===== src/rtl/uart_arbiter.sv =====
// uart_arbiter: round-robin TX arbiter and RX poller that owns every UART register cycle; grant timeout enabled by UART_ARB_TIMEOUT_EN
module uart_arbiter #(
  parameter int TIMEOUT_CYCLES = 4096,
  parameter int TMO_SZ = 12
) (
  input  logic       i_clk,
  input  logic       i_rst,
  input  logic       i_a_valid,
  input  logic [7:0] i_a_data,
  input  logic       i_a_last,
  output logic       o_a_ready,
  input  logic       i_b_valid,
  input  logic [7:0] i_b_data,
  input  logic       i_b_last,
  output logic       o_b_ready,
  output logic       o_rx_valid,
  output logic [7:0] o_rx_data,
  input  logic       i_rx_ready,
  output logic       o_en,
  output logic       o_wr,
  output logic [3:0] o_addr,
  output logic [7:0] o_data,
  input  logic [7:0] i_data
);
  typedef enum logic [2:0] {IDLE, TXQ, TXW, TXD, RXQ, RXW, RXR, RXC} state_t;
  state_t state;
  logic gnt, gnt_b, rr_b, rx_turn, tx_pend, tx_last;
  logic [7:0] tx_byte;
  logic pick_b, can_fetch, rx_first, fetch;
  always_comb begin
    pick_b = gnt ? gnt_b : (i_a_valid && i_b_valid) ? rr_b : i_b_valid;
    can_fetch = pick_b ? i_b_valid : i_a_valid;
    rx_first = rx_turn && !o_rx_valid;
    fetch = !i_rst && state == IDLE && !rx_first && !tx_pend && can_fetch;
    o_en = state inside {TXQ, TXD, RXQ, RXR};
    o_wr = state == TXD;
    o_addr = state == TXD ? 4'd1 : state == RXQ ? 4'd2 : state == RXR ? 4'd3 : 4'd0;
    o_data = state == TXD ? tx_byte : 8'd0;
  end
  assign o_a_ready = fetch && !pick_b;
  assign o_b_ready = fetch && pick_b;
`ifdef UART_ARB_TIMEOUT_EN
  logic [TMO_SZ-1:0] tmo_cnt;
`else
  logic unused_tmo;
  assign unused_tmo = ^{TIMEOUT_CYCLES[0], TMO_SZ[0]};
`endif
  always_ff @(posedge i_clk) begin
    if (i_rst) begin
      state <= IDLE;
      gnt <= 1'b0;
      gnt_b <= 1'b0;
      rr_b <= 1'b0;
      rx_turn <= 1'b0;
      tx_pend <= 1'b0;
      tx_last <= 1'b0;
      tx_byte <= 8'd0;
      o_rx_valid <= 1'b0;
      o_rx_data <= 8'd0;
`ifdef UART_ARB_TIMEOUT_EN
      tmo_cnt <= '0;
`endif
    end else begin
      if (o_rx_valid && i_rx_ready) o_rx_valid <= 1'b0;
      case (state)
        IDLE: begin
          if (rx_first) state <= RXQ;
          else if (tx_pend) state <= TXQ;
          else if (fetch) begin
            tx_byte <= pick_b ? i_b_data : i_a_data;
            tx_last <= pick_b ? i_b_last : i_a_last;
            tx_pend <= 1'b1;
            gnt <= 1'b1;
            gnt_b <= pick_b;
            state <= TXQ;
          end else if (!o_rx_valid) state <= RXQ;
        end
        TXQ: state <= TXW;
        TXW: begin
          state <= (i_data != 8'd0) ? TXD : IDLE;
          if (i_data == 8'd0) rx_turn <= 1'b1;
        end
        TXD: begin
          state <= IDLE;
          tx_pend <= 1'b0;
          rx_turn <= 1'b1;
          if (tx_last) begin
            gnt <= 1'b0;
            rr_b <= !gnt_b;
          end
        end
        RXQ: state <= RXW;
        RXW: begin
          state <= (i_data != 8'd0) ? RXR : IDLE;
          if (i_data == 8'd0) rx_turn <= 1'b0;
        end
        RXR: state <= RXC;
        RXC: begin
          o_rx_data <= i_data;
          o_rx_valid <= 1'b1;
          rx_turn <= 1'b0;
          state <= IDLE;
        end
        default: state <= IDLE;
      endcase
`ifdef UART_ARB_TIMEOUT_EN
      // an idle granted client forfeits its grant after TIMEOUT_CYCLES idle-state cycles
      if (fetch) tmo_cnt <= '0;
      else if (gnt && !tx_pend && state == IDLE && !(gnt_b ? i_b_valid : i_a_valid)) begin
        if (tmo_cnt == TMO_SZ'(TIMEOUT_CYCLES - 1)) begin
          tmo_cnt <= '0;
          gnt <= 1'b0;
          rr_b <= !gnt_b;
        end else tmo_cnt <= tmo_cnt + 1'b1;
      end
`endif
    end
  end
endmodule

===== config.mk =====
export PLATFORM = asap7
export DESIGN_NAME = uart_arbiter
export DESIGN_NICKNAME = d
export VERILOG_FILES = /design/src/rtl/uart_arbiter.sv
export SDC_FILE = /design/constraint.sdc
export NUM_CORES = 1
export LEC_CHECK = 0
export BUFFER_PORTS_ARGS = -buffer_cell BUFx3_ASAP7_75t_R
export CAP_MARGIN = 20
export CORE_MARGIN = 2
export CORE_UTILIZATION = 51
export CORNER = BC
export CTS_CLUSTER_SIZE = 10
export DETAILED_ROUTE_END_ITERATION = 8
export HOLD_SLACK_MARGIN = 5.0
export PLACE_DENSITY = 0.81
export SYNTH_ARGS = -nofsm -noshare
export SYNTH_HDL_FRONTEND = slang
export SYNTH_SLANG_ARGS = --single-unit

===== constraint.sdc =====
# times in ps, capacitances in fF
create_clock -name i_clk -period 230 [get_ports i_clk]
set_input_delay 11.5 -clock i_clk [delete_from_list [all_inputs] [get_ports i_clk]]
set_output_delay 11.5 -clock i_clk [all_outputs]
set_load 2 [all_outputs]

==> impl_summary.txt, run 1 <==
----------------------------------------------------
[Drt]
  M3 WL ... 234 um
  DRT Wirelength ... 505 um
  Sum of M4 wire segment lengths after detailed routing ... 56 um
  Wl on M2 ... 190 um
  Post-DRT Antenna Nets ... 0
  Via total after detailed routing ... 1733
  Highest metal layer with signal wires ... M5
  DRC ... 0
  First-pass iteration count of the detailed router ... 2
  Wire length per cell ... 1.760 um
  First DRT Iteration DRCs ... 32
  Via density per instance ... 6.038

[STA]
  Final critical-path share of the clock period ... 97.30%
  Number of endpoints with negative hold slack in the final report ... 0
  Worst clock skew on the final layout ... 3.227 ps
  Final setup TNS ... 0 ps
  Setup repair after global routing missed its margin ... no
  Maximum clock frequency ... 4469 MHz
  Transition time of the tightest slew-check pin ... 98.07 ps
  Final count of negative-setup-slack endpoints ... 0
  Count of final max-slew check failures ... 0
  Final min period ... 223.8 ps
  Remaining max-slew budget at the tightest pin ... 69.35%

[Logic synthesis]
  Post-synthesis sequential area ratio ... 37.49%
  Mapped Cells ... 163
  Yosys top cell by area ... DFFHQNx1_ASAP7_75t_R
  Most common cell in the synthesized netlist ... DFFHQNx1_ASAP7_75t_R
  Mean cell area of the mapped netlist ... 0.1241 sq um
  Portion of synthesized cell area occupied by the leading cell type ... 37.49%
  Number of warning messages in the yosys log ... 1
  Async set-reset flop share out of synthesis ... 0%
  Arithmetic-cell share of the synthesized area counting full adders, half adders and majority gates ... 0%
  Post-synth top flop ... DFFHQNx1_ASAP7_75t_R
  Area share of xor/xnor cells in the synthesized design ... 0.7931%
  Cell Area, Synth ... 20.22 sq um
  Number of distinct library cells after synthesis ... 27
  Leading cell types by count after synthesis ... DFFHQNx1_ASAP7_75t_R, OA211x2_ASAP7_75t_R, NAND2x1_ASAP7_75t_R, INVx1_ASAP7_75t_R, AND2x2_ASAP7_75t_R
  Cell types occupying the most area after synthesis ... DFFHQNx1_ASAP7_75t_R, OA211x2_ASAP7_75t_R, NAND2x1_ASAP7_75t_R
  Number of storage elements in the synthesis netlist ... 26
  Dominant combinational cell family by area after synthesis ... simple AND/OR/NAND/NOR gates
  Compound-gate portion of the synthesized area ... 25.31%
  Area share of and/or/nand/nor cells after synthesis ... 27.11%

[Worst setup path]
  Worst setup EP type ... primary output
  Crit path largest cell delay ... 53 ps
  Critical path's top delay family ... simple AND/OR/NAND/NOR gates
  Arrival @ worst endpoint ... 212 ps
  Critical path class ... register to primary output
  Crit path launch type ... register
  Peak fanout along the critical path ... 12
  Crit path buffers/inverters ... 1
  Standard cell with the maximum stage delay on the critical path ... DFFHQNx1_ASAP7_75t_R
  Data required time of the worst path ... 219 ps
  Crit-path cells ... NOR3x1, OR3x1, OR3x4, NOR2x1, BUFx3

[Power and ir drop]
  Peak supply drop ... 0.009536 V
  Leak ... 18.09 nW
  Power density of the placed cells ... 23990 nW/um^2

[Clock network]
  Htree depth ... 1
  Skew-Pair Late Insertion Delay ... 37 ps
  Sinks on the clock net ... 26
  Number of CTS-inserted buffers ... 3
  Root buf cell ... BUFx2_ASAP7_75t_R
  Clock Pin Slew Worst Setup and Hold Paths ... 34 ps
  Deepest clock path buffer count ... 2
  TritonCTS clock tree ... done

[Run status]
  Result of the run ... completed

[Place]
  HPWL Detailed ... 371.5 um
  Global placement routability congestion ... 0.5333
  Port bufs ... 53

[Floorplan]
  Die ar. ... 106.0 sq um
  Std-Cell Core Area ... 36.89 sq um
  DIE HEIGHT ... 10.30 um
  Num ports ... 56
  Site Rows ... 22
  Die span in x ... 10.30 um
  Initial Util ... 54.82%

[Final layout]
  Post-synthesis to final-layout area growth ... 38.72%
  Final Net Count ... 275
  Proportion of layout cells with a drive suffix above 1 ... 57.20%
  Final standard cell utilization of the core ... 76.05%
  Total inserted antenna cells ... 0

[Run]
  Number of maximum-capacitance constraint violations ... 0

[GRT]
  Tot GR Track Use ... 5.455%
  Overall overflow remaining after global route ... 0
  Vias in the first global route ... 1642
  First-pass GRT wire length ... 786 um
  Maximum number of pins on one net before global-route repair ... 24

[Min path]
  Worst min path class ... primary input to register

----------------------------------------------------
-- report_power, final --
| group | switching, W | leakage (nW) | internal, W | total, W |
|---|---|---|---|---|
| sequential | 0.0000455 | 4.33 | 0.000248 | 0.000293 |
| clock | 0.0000537 | 0.179 | 0.0000206 | 0.0000743 |
| combinational | 0.000138 | 13.6 | 0.000167 | 0.000305 |
-- final cells by class --
type	count	area (sq um)
timing repair buffer	86	7.086
clock inverter	1	0.07290
tie	2	0.08748
fill	166	8.835
clock buffer	3	0.2187
tap	44	1.283
multi-input combinational	107	10.89
inverter	18	0.8019
sequential	26	7.611
-- final timing paths --
kind,start,endpoint,slack [ps],cells after the start
worst min register to register,tx_pend,tx_pend,46,1
worst max-delay path,gnt,o_a_ready,6,5
worst max register to register,gnt,tx_byte[7],42,5
worst min-delay path,i_rx_ready,o_rx_valid,13,5
-- cells in the final DEF, fill, tap and decap left out, drive strengths merged, types with 3 or more instances in the layout --
| cell | Yosys | layout |
|---|---|---|
| AND2 | 16 | 16 |
| BUF | 12 | 89 |
| NAND2 | 19 | 19 |
| AO21 | 11 | 11 |
| OR3 | 5 | 6 |
| DFFHQN | 26 | 26 |
| OA21 | 5 | 5 |
| INV | 18 | 19 |
| OA211 | 20 | 20 |
| NOR2 | 12 | 12 |
| OAI21 | 3 | 3 |
-- flip-flops by register name, indices dropped and copies added (netlist names) --
name / flops
rr_b: 1
tx_pend: 1
tx_byte: 8
state: 3
o_rx_data: 8
gnt: 1
o_rx_valid: 1
tx_last: 1
rx_turn: 1
gnt_b: 1
-- cell families after synthesis --
logic type | after synthesis
flops | 26
compound gates | 46
xor+xnor | 1
simple gates | 59
other cells | 1
buf+inv | 30
-- worst register-to-register path: stages, from the launching register on --
cell and delay (ps):
DFFHQNx1_ASAP7_75t_R 53, NOR3x1_ASAP7_75t_R 15, OR3x1_ASAP7_75t_R 31, OR3x4_ASAP7_75t_R 47, NAND2x1_ASAP7_75t_R 15, OA211x2_ASAP7_75t_R 20
-- metrics by stage --
step           instance area (sq um)  setup WS (ps)  instances   power, W  hold WS [ps]
2_1_floorplan                  20.27          50.52        164  0.0005330         20.64
3_3_place_gp                   25.33          36.49        251  0.0005768         25.66
3_5_place_dp                   25.33          32.74        251  0.0005819         25.32
4_1_cts                        27.76          1.121        284  0.0006621         5.105
5_1_grt                        28.05         0.7461        287  0.0006928         13.96
6_report                       28.05          6.215        287  0.0006730         13.26
-- per-layer routing --
| metal | GRT usage [%] | up-vias |
|---|---|---|
| M1 | - | 704 |
| M2 | 11.45 | 900 |
| M3 | 10.48 | 105 |
| M4 | 2.786 | 24 |
| M5 | 1.870 | 0 |
| M6 | 0 | 0 |
| M7 | 0 | - |
-- what timing repair did --
| item | CTS | global route |
|---|---|---|
| pin swaps | 0 | 1 |
| hold buffers | 29 | 1 |
| setup endpoints to repair | 1 | 1 |
| gates cloned | 0 | 1 |
| setup buffers | 0 | 1 |
| hold endpoints to repair | 23 | 1 |
| gates resized for setup | 1 | 2 |
Note: power is estimated with default switching activity, not from simulation.
==> run 2: changes to the inputs <==
Settings changed: ABC_AREA from default to 1, CORE_UTILIZATION 51 to 52, PLACE_DENSITY 0.81 to 0.83.
==> impl_summary.txt, run 2 <==
----------------------------------------------------
[Clock network]
  Number of CTS-inserted buffers ... 3 (unchanged)
  Skew-Pair Late Insertion Delay ... 38 ps (was 37 ps)
  TritonCTS clock tree ... done (unchanged)
  Sinks on the clock net ... 26 (unchanged)
  Deepest clock path buffer count ... 2 (unchanged)
  Root buf cell ... BUFx2_ASAP7_75t_R (unchanged)
  Htree depth ... 1 (unchanged)
  Clock Pin Slew Worst Setup and Hold Paths ... 33 ps (was 34 ps)

[Worst setup path]
  Crit path launch type ... register (unchanged)
  Worst setup EP type ... primary output (unchanged)
  Data required time of the worst path ... 219 ps (about the same)
  Critical path class ... register to primary output (unchanged)
  Arrival @ worst endpoint ... 202 ps (was 212 ps)
  Peak fanout along the critical path ... 11 (was 12)

[Drt]
  Wire length per cell ... 1.548 um (was 1.760 um)
  Sum of M4 wire segment lengths after detailed routing ... 42 um (was 56 um)
  First DRT Iteration DRCs ... 6 (was 32)
  DRT Wirelength ... 537 um (was 505 um)
  Via density per instance ... 5.542 (was 6.038)
  M3 WL ... 248 um (was 234 um)
  Post-DRT Antenna Nets ... 0 (unchanged)
  First-pass iteration count of the detailed router ... 2 (unchanged)
  DRC ... 0 (unchanged)
  Wl on M2 ... 186 um (was 190 um)
  Via total after detailed routing ... 1923 (was 1733)

[Floorplan]
  Num ports ... 56 (unchanged)
  Site Rows ... 24 (was 22)
  DIE HEIGHT ... 10.71 um (was 10.30 um)
  Die ar. ... 114.7 sq um (was 106.0 sq um)
  Std-Cell Core Area ... 43.04 sq um (was 36.89 sq um)
  Die span in x ... 10.71 um (was 10.30 um)
  Initial Util ... 54.44% (was 54.82%)

[STA]
  Tightest hold margin ... 9.204 ps (was 13.26 ps)
  Transition time of the tightest slew-check pin ... 63.19 ps (was 98.07 ps)
  Maximum clock frequency ... 4691 MHz (was 4469 MHz)
  Worst clock skew on the final layout ... 4.024 ps (was 3.227 ps)
  Setup repair after global routing missed its margin ... no (unchanged)
  Final min period ... 213.2 ps (was 223.8 ps)
  Final count of negative-setup-slack endpoints ... 0 (unchanged)
  Count of final max-slew check failures ... 0 (unchanged)
  Final setup TNS ... 0 ps (unchanged)
  Final critical-path share of the clock period ... 92.68% (was 97.30%)
  Remaining max-slew budget at the tightest pin ... 80.25% (was 69.35%)
  Number of endpoints with negative hold slack in the final report ... 0 (unchanged)

[Logic synthesis]
  Post-synth top flop ... DFFHQNx1_ASAP7_75t_R (unchanged)
  Number of warning messages in the yosys log ... 1 (unchanged)
  Leading cell types by count after synthesis ... INVx1_ASAP7_75t_R, DFFHQNx1_ASAP7_75t_R, NOR2x1_ASAP7_75t_R, AND2x2_ASAP7_75t_R, OA21x2_ASAP7_75t_R (was DFFHQNx1_ASAP7_75t_R, OA211x2_ASAP7_75t_R, NAND2x1_ASAP7_75t_R, INVx1_ASAP7_75t_R, AND2x2_ASAP7_75t_R)
  Post-synthesis sequential area ratio ... 32.36% (was 37.49%)
  Yosys top cell by area ... DFFHQNx1_ASAP7_75t_R (unchanged)
  Mean cell area of the mapped netlist ... 0.1177 sq um (was 0.1241 sq um)
  Cell types occupying the most area after synthesis ... DFFHQNx1_ASAP7_75t_R, NOR2x1_ASAP7_75t_R, AND2x2_ASAP7_75t_R (was DFFHQNx1_ASAP7_75t_R, OA211x2_ASAP7_75t_R, NAND2x1_ASAP7_75t_R)
  Cell Area, Synth ... 23.43 sq um (was 20.22 sq um)
  Async set-reset flop share out of synthesis ... 0% (unchanged)
  Number of storage elements in the synthesis netlist ... 26 (unchanged)
  Portion of synthesized cell area occupied by the leading cell type ... 32.36% (was 37.49%)
  Mapped Cells ... 199 (was 163)
  Number of distinct library cells after synthesis ... 21 (was 27)
  Most common cell in the synthesized netlist ... INVx1_ASAP7_75t_R (was DFFHQNx1_ASAP7_75t_R)

[Final layout]
  Post-synthesis to final-layout area growth ... 40.26% (was 38.72%)
  Commonest cells after routing, fill and taps aside ... BUFx3_ASAP7_75t_R, BUFx2_ASAP7_75t_R, INVx1_ASAP7_75t_R, DFFHQNx1_ASAP7_75t_R, NOR2x1_ASAP7_75t_R (was BUFx3_ASAP7_75t_R, BUFx2_ASAP7_75t_R, DFFHQNx1_ASAP7_75t_R, OA211x2_ASAP7_75t_R, NAND2x1_ASAP7_75t_R)
  Final Net Count ... 331 (was 275)
  Top flop regs ... o_rx_data (8), tx_byte (8), state (3) (unchanged)
  Number of filler cells placed in the layout ... 236 (was 166)
  Total inserted antenna cells ... 0 (unchanged)
  Proportion of layout cells with a drive suffix above 1 ... 52.17% (was 57.20%)
  Most common library cell in the layout ignoring fill and taps ... BUFx3_ASAP7_75t_R (unchanged)

[Power and ir drop]
  Leak ... 21.21 nW (was 18.09 nW)
  Peak supply drop ... 0.006351 V (was 0.009536 V)
  Power density of the placed cells ... 23210 nW/um^2 (was 23990 nW/um^2)

[GRT]
  Tot GR Track Use ... 5.965% (was 5.455%)
  First-pass GRT wire length ... 882 um (was 786 um)
  Vias in the first global route ... 1938 (was 1642)
  Maximum number of pins on one net before global-route repair ... 17 (was 24)
  Overall overflow remaining after global route ... 0 (unchanged)

[Run]
  Number of maximum-capacitance constraint violations ... 0 (unchanged)

[Place]
  HPWL Detailed ... 409.4 um (was 371.5 um)
  Port bufs ... 53 (unchanged)
  Global placement routability congestion ... 0.5083 (was 0.5333)

[Run status]
  Result of the run ... completed (unchanged)

[Min path]
  Worst min path class ... primary input to register (unchanged)

----------------------------------------------------
[run 2: cell type report]
type	count	area [sq um]	share of cell area, %
tap	48	1.400	4.259
clock buffer	4	0.3353	1.020
timing repair buffer	105	8.500	25.87
multi-input combinational	128	13.44	40.91
tie	2	0.08748	0.2662
inverter	34	1.516	4.614
sequential	26	7.582	23.07
[run 2: kinds of logic (layout without fill, tap and decap cells)]
family | after synthesis | in the layout | share of synthesized area [%]
flops | 26 | 26 | 32.36
other cells | 1 | 2 | 0.1867
compound gates | 57 | 57 | 29.68
buf+inv | 44 | 143 | 10.08
simple gates | 71 | 71 | 27.69
[run 2: timing repair]
action	CTS	global route
setup buffers	0	0
gates resized for setup	0	0
hold endpoints to repair	20	0
hold buffers	47	0
[run 2: report_power, final]
part           internal [W]  leakage, nW  switching, W
clock network     0.0000284        0.217     0.0000511
registers          0.000242         4.26     0.0000244
logic              0.000176         16.7      0.000240
total              0.000447         21.2      0.000315
[run 2: final timing paths]
| check | startpoint | end | slack (ps) | cells past startpoint |
|---|---|---|---|---|
| min reg2reg | tx_byte[3] | tx_byte[3] | 48 | 3 |
| min | i_a_valid | tx_pend | 9 | 4 |
| max reg2reg | o_rx_valid | tx_byte[3] | 30 | 8 |
| max | state[0] | o_data[3] | 17 | 5 |
[run 2: layer usage]
metal  part of all wire [%]  track usage [%]
M3                       46            11.84
M4                      7.8            1.433
M2                       35            12.11
M5                       11            3.649
M6                        0                0
M7                        0                0
[run 2: critical path, stage by stage (launching register included)]
cell and delay, ps:
DFFHQNx1_ASAP7_75t_R 54, INVx1_ASAP7_75t_R 20, NAND2x1_ASAP7_75t_R 17, NOR2x1_ASAP7_75t_R 30, AND2x2_ASAP7_75t_R 27, BUFx3_ASAP7_75t_R 14
[run 2: metrics by stage]
step | cell area, sq um | instances | power, W | worst slack, ps | util, %
after CTS | 32.86 | 347 | 0.0007654 | 16.64 | 76.35
after floorplan | 23.47 | 200 | 0.0006039 | 36.64 | -
after global placement | 29.10 | 296 | 0.0006635 | 41.33 | 67.62
after detailed placement | 29.10 | 296 | 0.0006666 | 38.08 | 67.62
final | 32.86 | 347 | 0.0007627 | 16.85 | 76.35
after global routing | 32.86 | 347 | 0.0007933 | 6.566 | 76.35
==> run 3: changes to the inputs <==
Settings changed: CORE_UTILIZATION 52 to 47, PLACE_DENSITY 0.83 to 0.79.
Clock period 230 ps to 180 ps, I/O delays scaled along.
==> impl_summary.txt, run 3 (synthesis gave the netlist of run 2 again) <==
----------------------------------------------------
[STA]
  Final critical-path setup slack ... -13.11 ps (was 16.85 ps)
  Maximum clock frequency ... 5178 MHz
  Transition time of the tightest slew-check pin ... 40.29 ps (was 63.19 ps)
  Setup repair after global routing missed its margin ... yes (was no)
  Number of endpoints with negative hold slack in the final report ... 0 (unchanged)
  Final count of negative-setup-slack endpoints ... 21 (was 0)
  Worst clock skew on the final layout ... 3.640 ps (was 4.024 ps)
  Final min period ... 193.1 ps
  Final critical-path share of the clock period ... 107.3%
  Count of final max-slew check failures ... 0 (unchanged)
  Remaining max-slew budget at the tightest pin ... 87.41% (was 80.25%)

[GRT]
  M3 track utilization from global routing ... 13.30% (was 11.84%)
  First-pass GRT wire length ... 972 um (was 882 um)
  GR Util M2 ... 10.75% (was 12.11%)
  Busiest metal layer after global routing ... M3 (was M2)
  Vias in the first global route ... 2175 (was 1938)
  Overall overflow remaining after global route ... 0 (unchanged)
  M4 Resource Use GR ... 1.892% (was 1.433%)
  Maximum number of pins on one net before global-route repair ... 16 (was 17)
  Tot GR Track Use ... 6.031% (was 5.965%)

[Drt]
  DRT Wirelength ... 689 um (was 537 um)
  DRC ... 0 (unchanged)
  Wire length per cell ... 1.785 um (was 1.548 um)
  Via density per instance ... 5.795 (was 5.542)
  Sum of M4 wire segment lengths after detailed routing ... 58 um (was 42 um)
  First DRT Iteration DRCs ... 27 (was 6)
  First-pass iteration count of the detailed router ... 2 (unchanged)
  Wl on M2 ... 213 um (was 186 um)
  Post-DRT Antenna Nets ... 0 (unchanged)
  Via total after detailed routing ... 2237 (was 1923)
  M3 WL ... 365 um (was 248 um)

[Final layout]
  Final Net Count ... 368 (was 331)
  Top flop regs ... o_rx_data (8), tx_byte (8), state (3) (unchanged)
  Proportion of layout cells with a drive suffix above 1 ... 60.71% (was 52.17%)
  Total inserted antenna cells ... 0 (unchanged)
  Final standard cell utilization of the core ... 80.96% (was 76.35%)
  Commonest cells after routing, fill and taps aside ... BUFx3_ASAP7_75t_R, BUFx2_ASAP7_75t_R, INVx1_ASAP7_75t_R, DFFHQNx1_ASAP7_75t_R, NOR2x1_ASAP7_75t_R (unchanged)
  Most common library cell in the layout ignoring fill and taps ... BUFx3_ASAP7_75t_R (unchanged)
  Post-synthesis to final-layout area growth ... 62.48% (was 40.26%)
  Number of filler cells placed in the layout ... 202 (was 236)

[Worst setup path]
  Crit path launch type ... register (unchanged)
  Worst setup EP type ... primary output (unchanged)
  Critical path class ... register to primary output (unchanged)
  Peak fanout along the critical path ... 2 (was 11)
  Arrival @ worst endpoint ... 184 ps (was 202 ps)
  Data required time of the worst path ... 171 ps (was 219 ps)

[Floorplan]
  Std-Cell Core Area ... 47.02 sq um (was 43.04 sq um)
  Site Rows ... 25 (was 24)
  DIE HEIGHT ... 11.06 um (was 10.71 um)
  Num ports ... 56 (unchanged)
  Die ar. ... 122.3 sq um (was 114.7 sq um)
  Die span in x ... 11.06 um (was 10.71 um)
  Initial Util ... 49.83% (was 54.44%)

[Place]
  Port bufs ... 53 (unchanged)
  Setup slack after placement ... 7.163 ps (was 38.08 ps)
  Global placement routability congestion ... 0.5148 (was 0.5083)
  HPWL Detailed ... 420.3 um (was 409.4 um)

[Power and ir drop]
  Leak ... 27.36 nW (was 21.21 nW)
  Power density of the placed cells ... 32640 nW/um^2 (was 23210 nW/um^2)
  Peak supply drop ... 0.009346 V (was 0.006351 V)

[Clock network]
  Root buf cell ... BUFx2_ASAP7_75t_R (unchanged)
  Htree depth ... 1 (unchanged)
  Sinks on the clock net ... 26 (unchanged)
  TritonCTS clock tree ... done (unchanged)
  Skew-Pair Late Insertion Delay ... 39 ps (was 38 ps)
  Deepest clock path buffer count ... 2 (unchanged)
  Clock Pin Slew Worst Setup and Hold Paths ... 35 ps (was 33 ps)
  Number of CTS-inserted buffers ... 3 (unchanged)

[Run status]
  Violations in the final reports ... setup timing
  Result of the run ... complete, but fails checks (was completed)

[Run]
  Number of maximum-capacitance constraint violations ... 0 (unchanged)

[Min path]
  Worst min path class ... primary input to register (unchanged)

----------------------------------------------------
run 3: changes by cell type in the layout (fill, tap and decap cells not counted), moves of 3 or more:
cell and change:
INVx1_ASAP7_75t_R -4, AND2x2_ASAP7_75t_R -8, BUFx6f_ASAP7_75t_R +15, NAND2x1_ASAP7_75t_R -4, BUFx3_ASAP7_75t_R +22, AND2x4_ASAP7_75t_R +8, NAND2x2_ASAP7_75t_R +4, INVx2_ASAP7_75t_R +3
run 3: power by group:
group          switching (W)  leakage (nW)  total [W]  internal [W]
clock              0.0000704         0.217   0.000107     0.0000363
sequential         0.0000244          4.26   0.000334      0.000310
combinational       0.000404          22.9   0.000801      0.000397
total               0.000499          27.4    0.00124      0.000743
run 3: final timing paths:
check	from	endpoint	slack, ps	cells after the start
setup / recovery	state[2]	o_b_ready	-13	7
hold / removal	i_data[1]	o_rx_data[1]	6	4
setup reg to reg	gnt_b	tx_byte[2]	-3	7
hold reg to reg	tx_byte[1]	tx_byte[1]	49	3
run 3: critical path, stage by stage, from the launching register on:
cell                  delay (ps)
DFFHQNx1_ASAP7_75t_R          44
BUFx3_ASAP7_75t_R             18
NAND3x2_ASAP7_75t_R           15
NOR2x1_ASAP7_75t_R            13
NAND2x1_ASAP7_75t_R           12
BUFx3_ASAP7_75t_R             17
NOR2x2_ASAP7_75t_R             9
BUFx6f_ASAP7_75t_R            15
run 3: repair_timing:
| action | CTS | global route |
|---|---|---|
| gates resized for setup | 23 | 22 |
| endpoints found under the hold margin | 21 | 0 |
| hold buffers | 47 | 0 |
| cloned | 1 | 0 |
| endpoints found under the setup margin | 13 | 23 |
| pin swaps | 6 | 7 |
| setup buffers | 18 | 10 |
run 3: final cells by class:
class | count | area (sq um) | area share (%)
Multi-Input combinational cell | 128 | 14.39 | 37.80
Timing Repair Buffer | 142 | 12.61 | 33.13
Sequential cell | 26 | 7.582 | 19.92
Inverter | 34 | 1.604 | 4.213
Tap cell | 50 | 1.458 | 3.830
Clock buffer | 4 | 0.3353 | 0.8809
Tie cell | 2 | 0.08748 | 0.2298
run 3: per-layer routing:
metal	share of wire [%]	vias up
M6	0	0
M1	-	898
M2	31	1177
M5	7.5	0
M3	53	119
M4	8.4	43
M7	0	-
run 3: through the flow:
stage	cell area (sq um)	power, W	setup TNS, ps	hold WS (ps)	instances
6_report	38.07	0.001242	-122.4	5.739	386
5_1_grt	38.07	0.001276	-226.3	5.215	386
4_1_cts	36.35	0.001155	-78.78	6.152	376
3_5_place_dp	29.98	0.0008937	0	26.03	306
3_3_place_gp	29.98	0.0008883	0	25.88	306
2_1_floorplan	23.47	0.0007718	-48.63	4.265	200
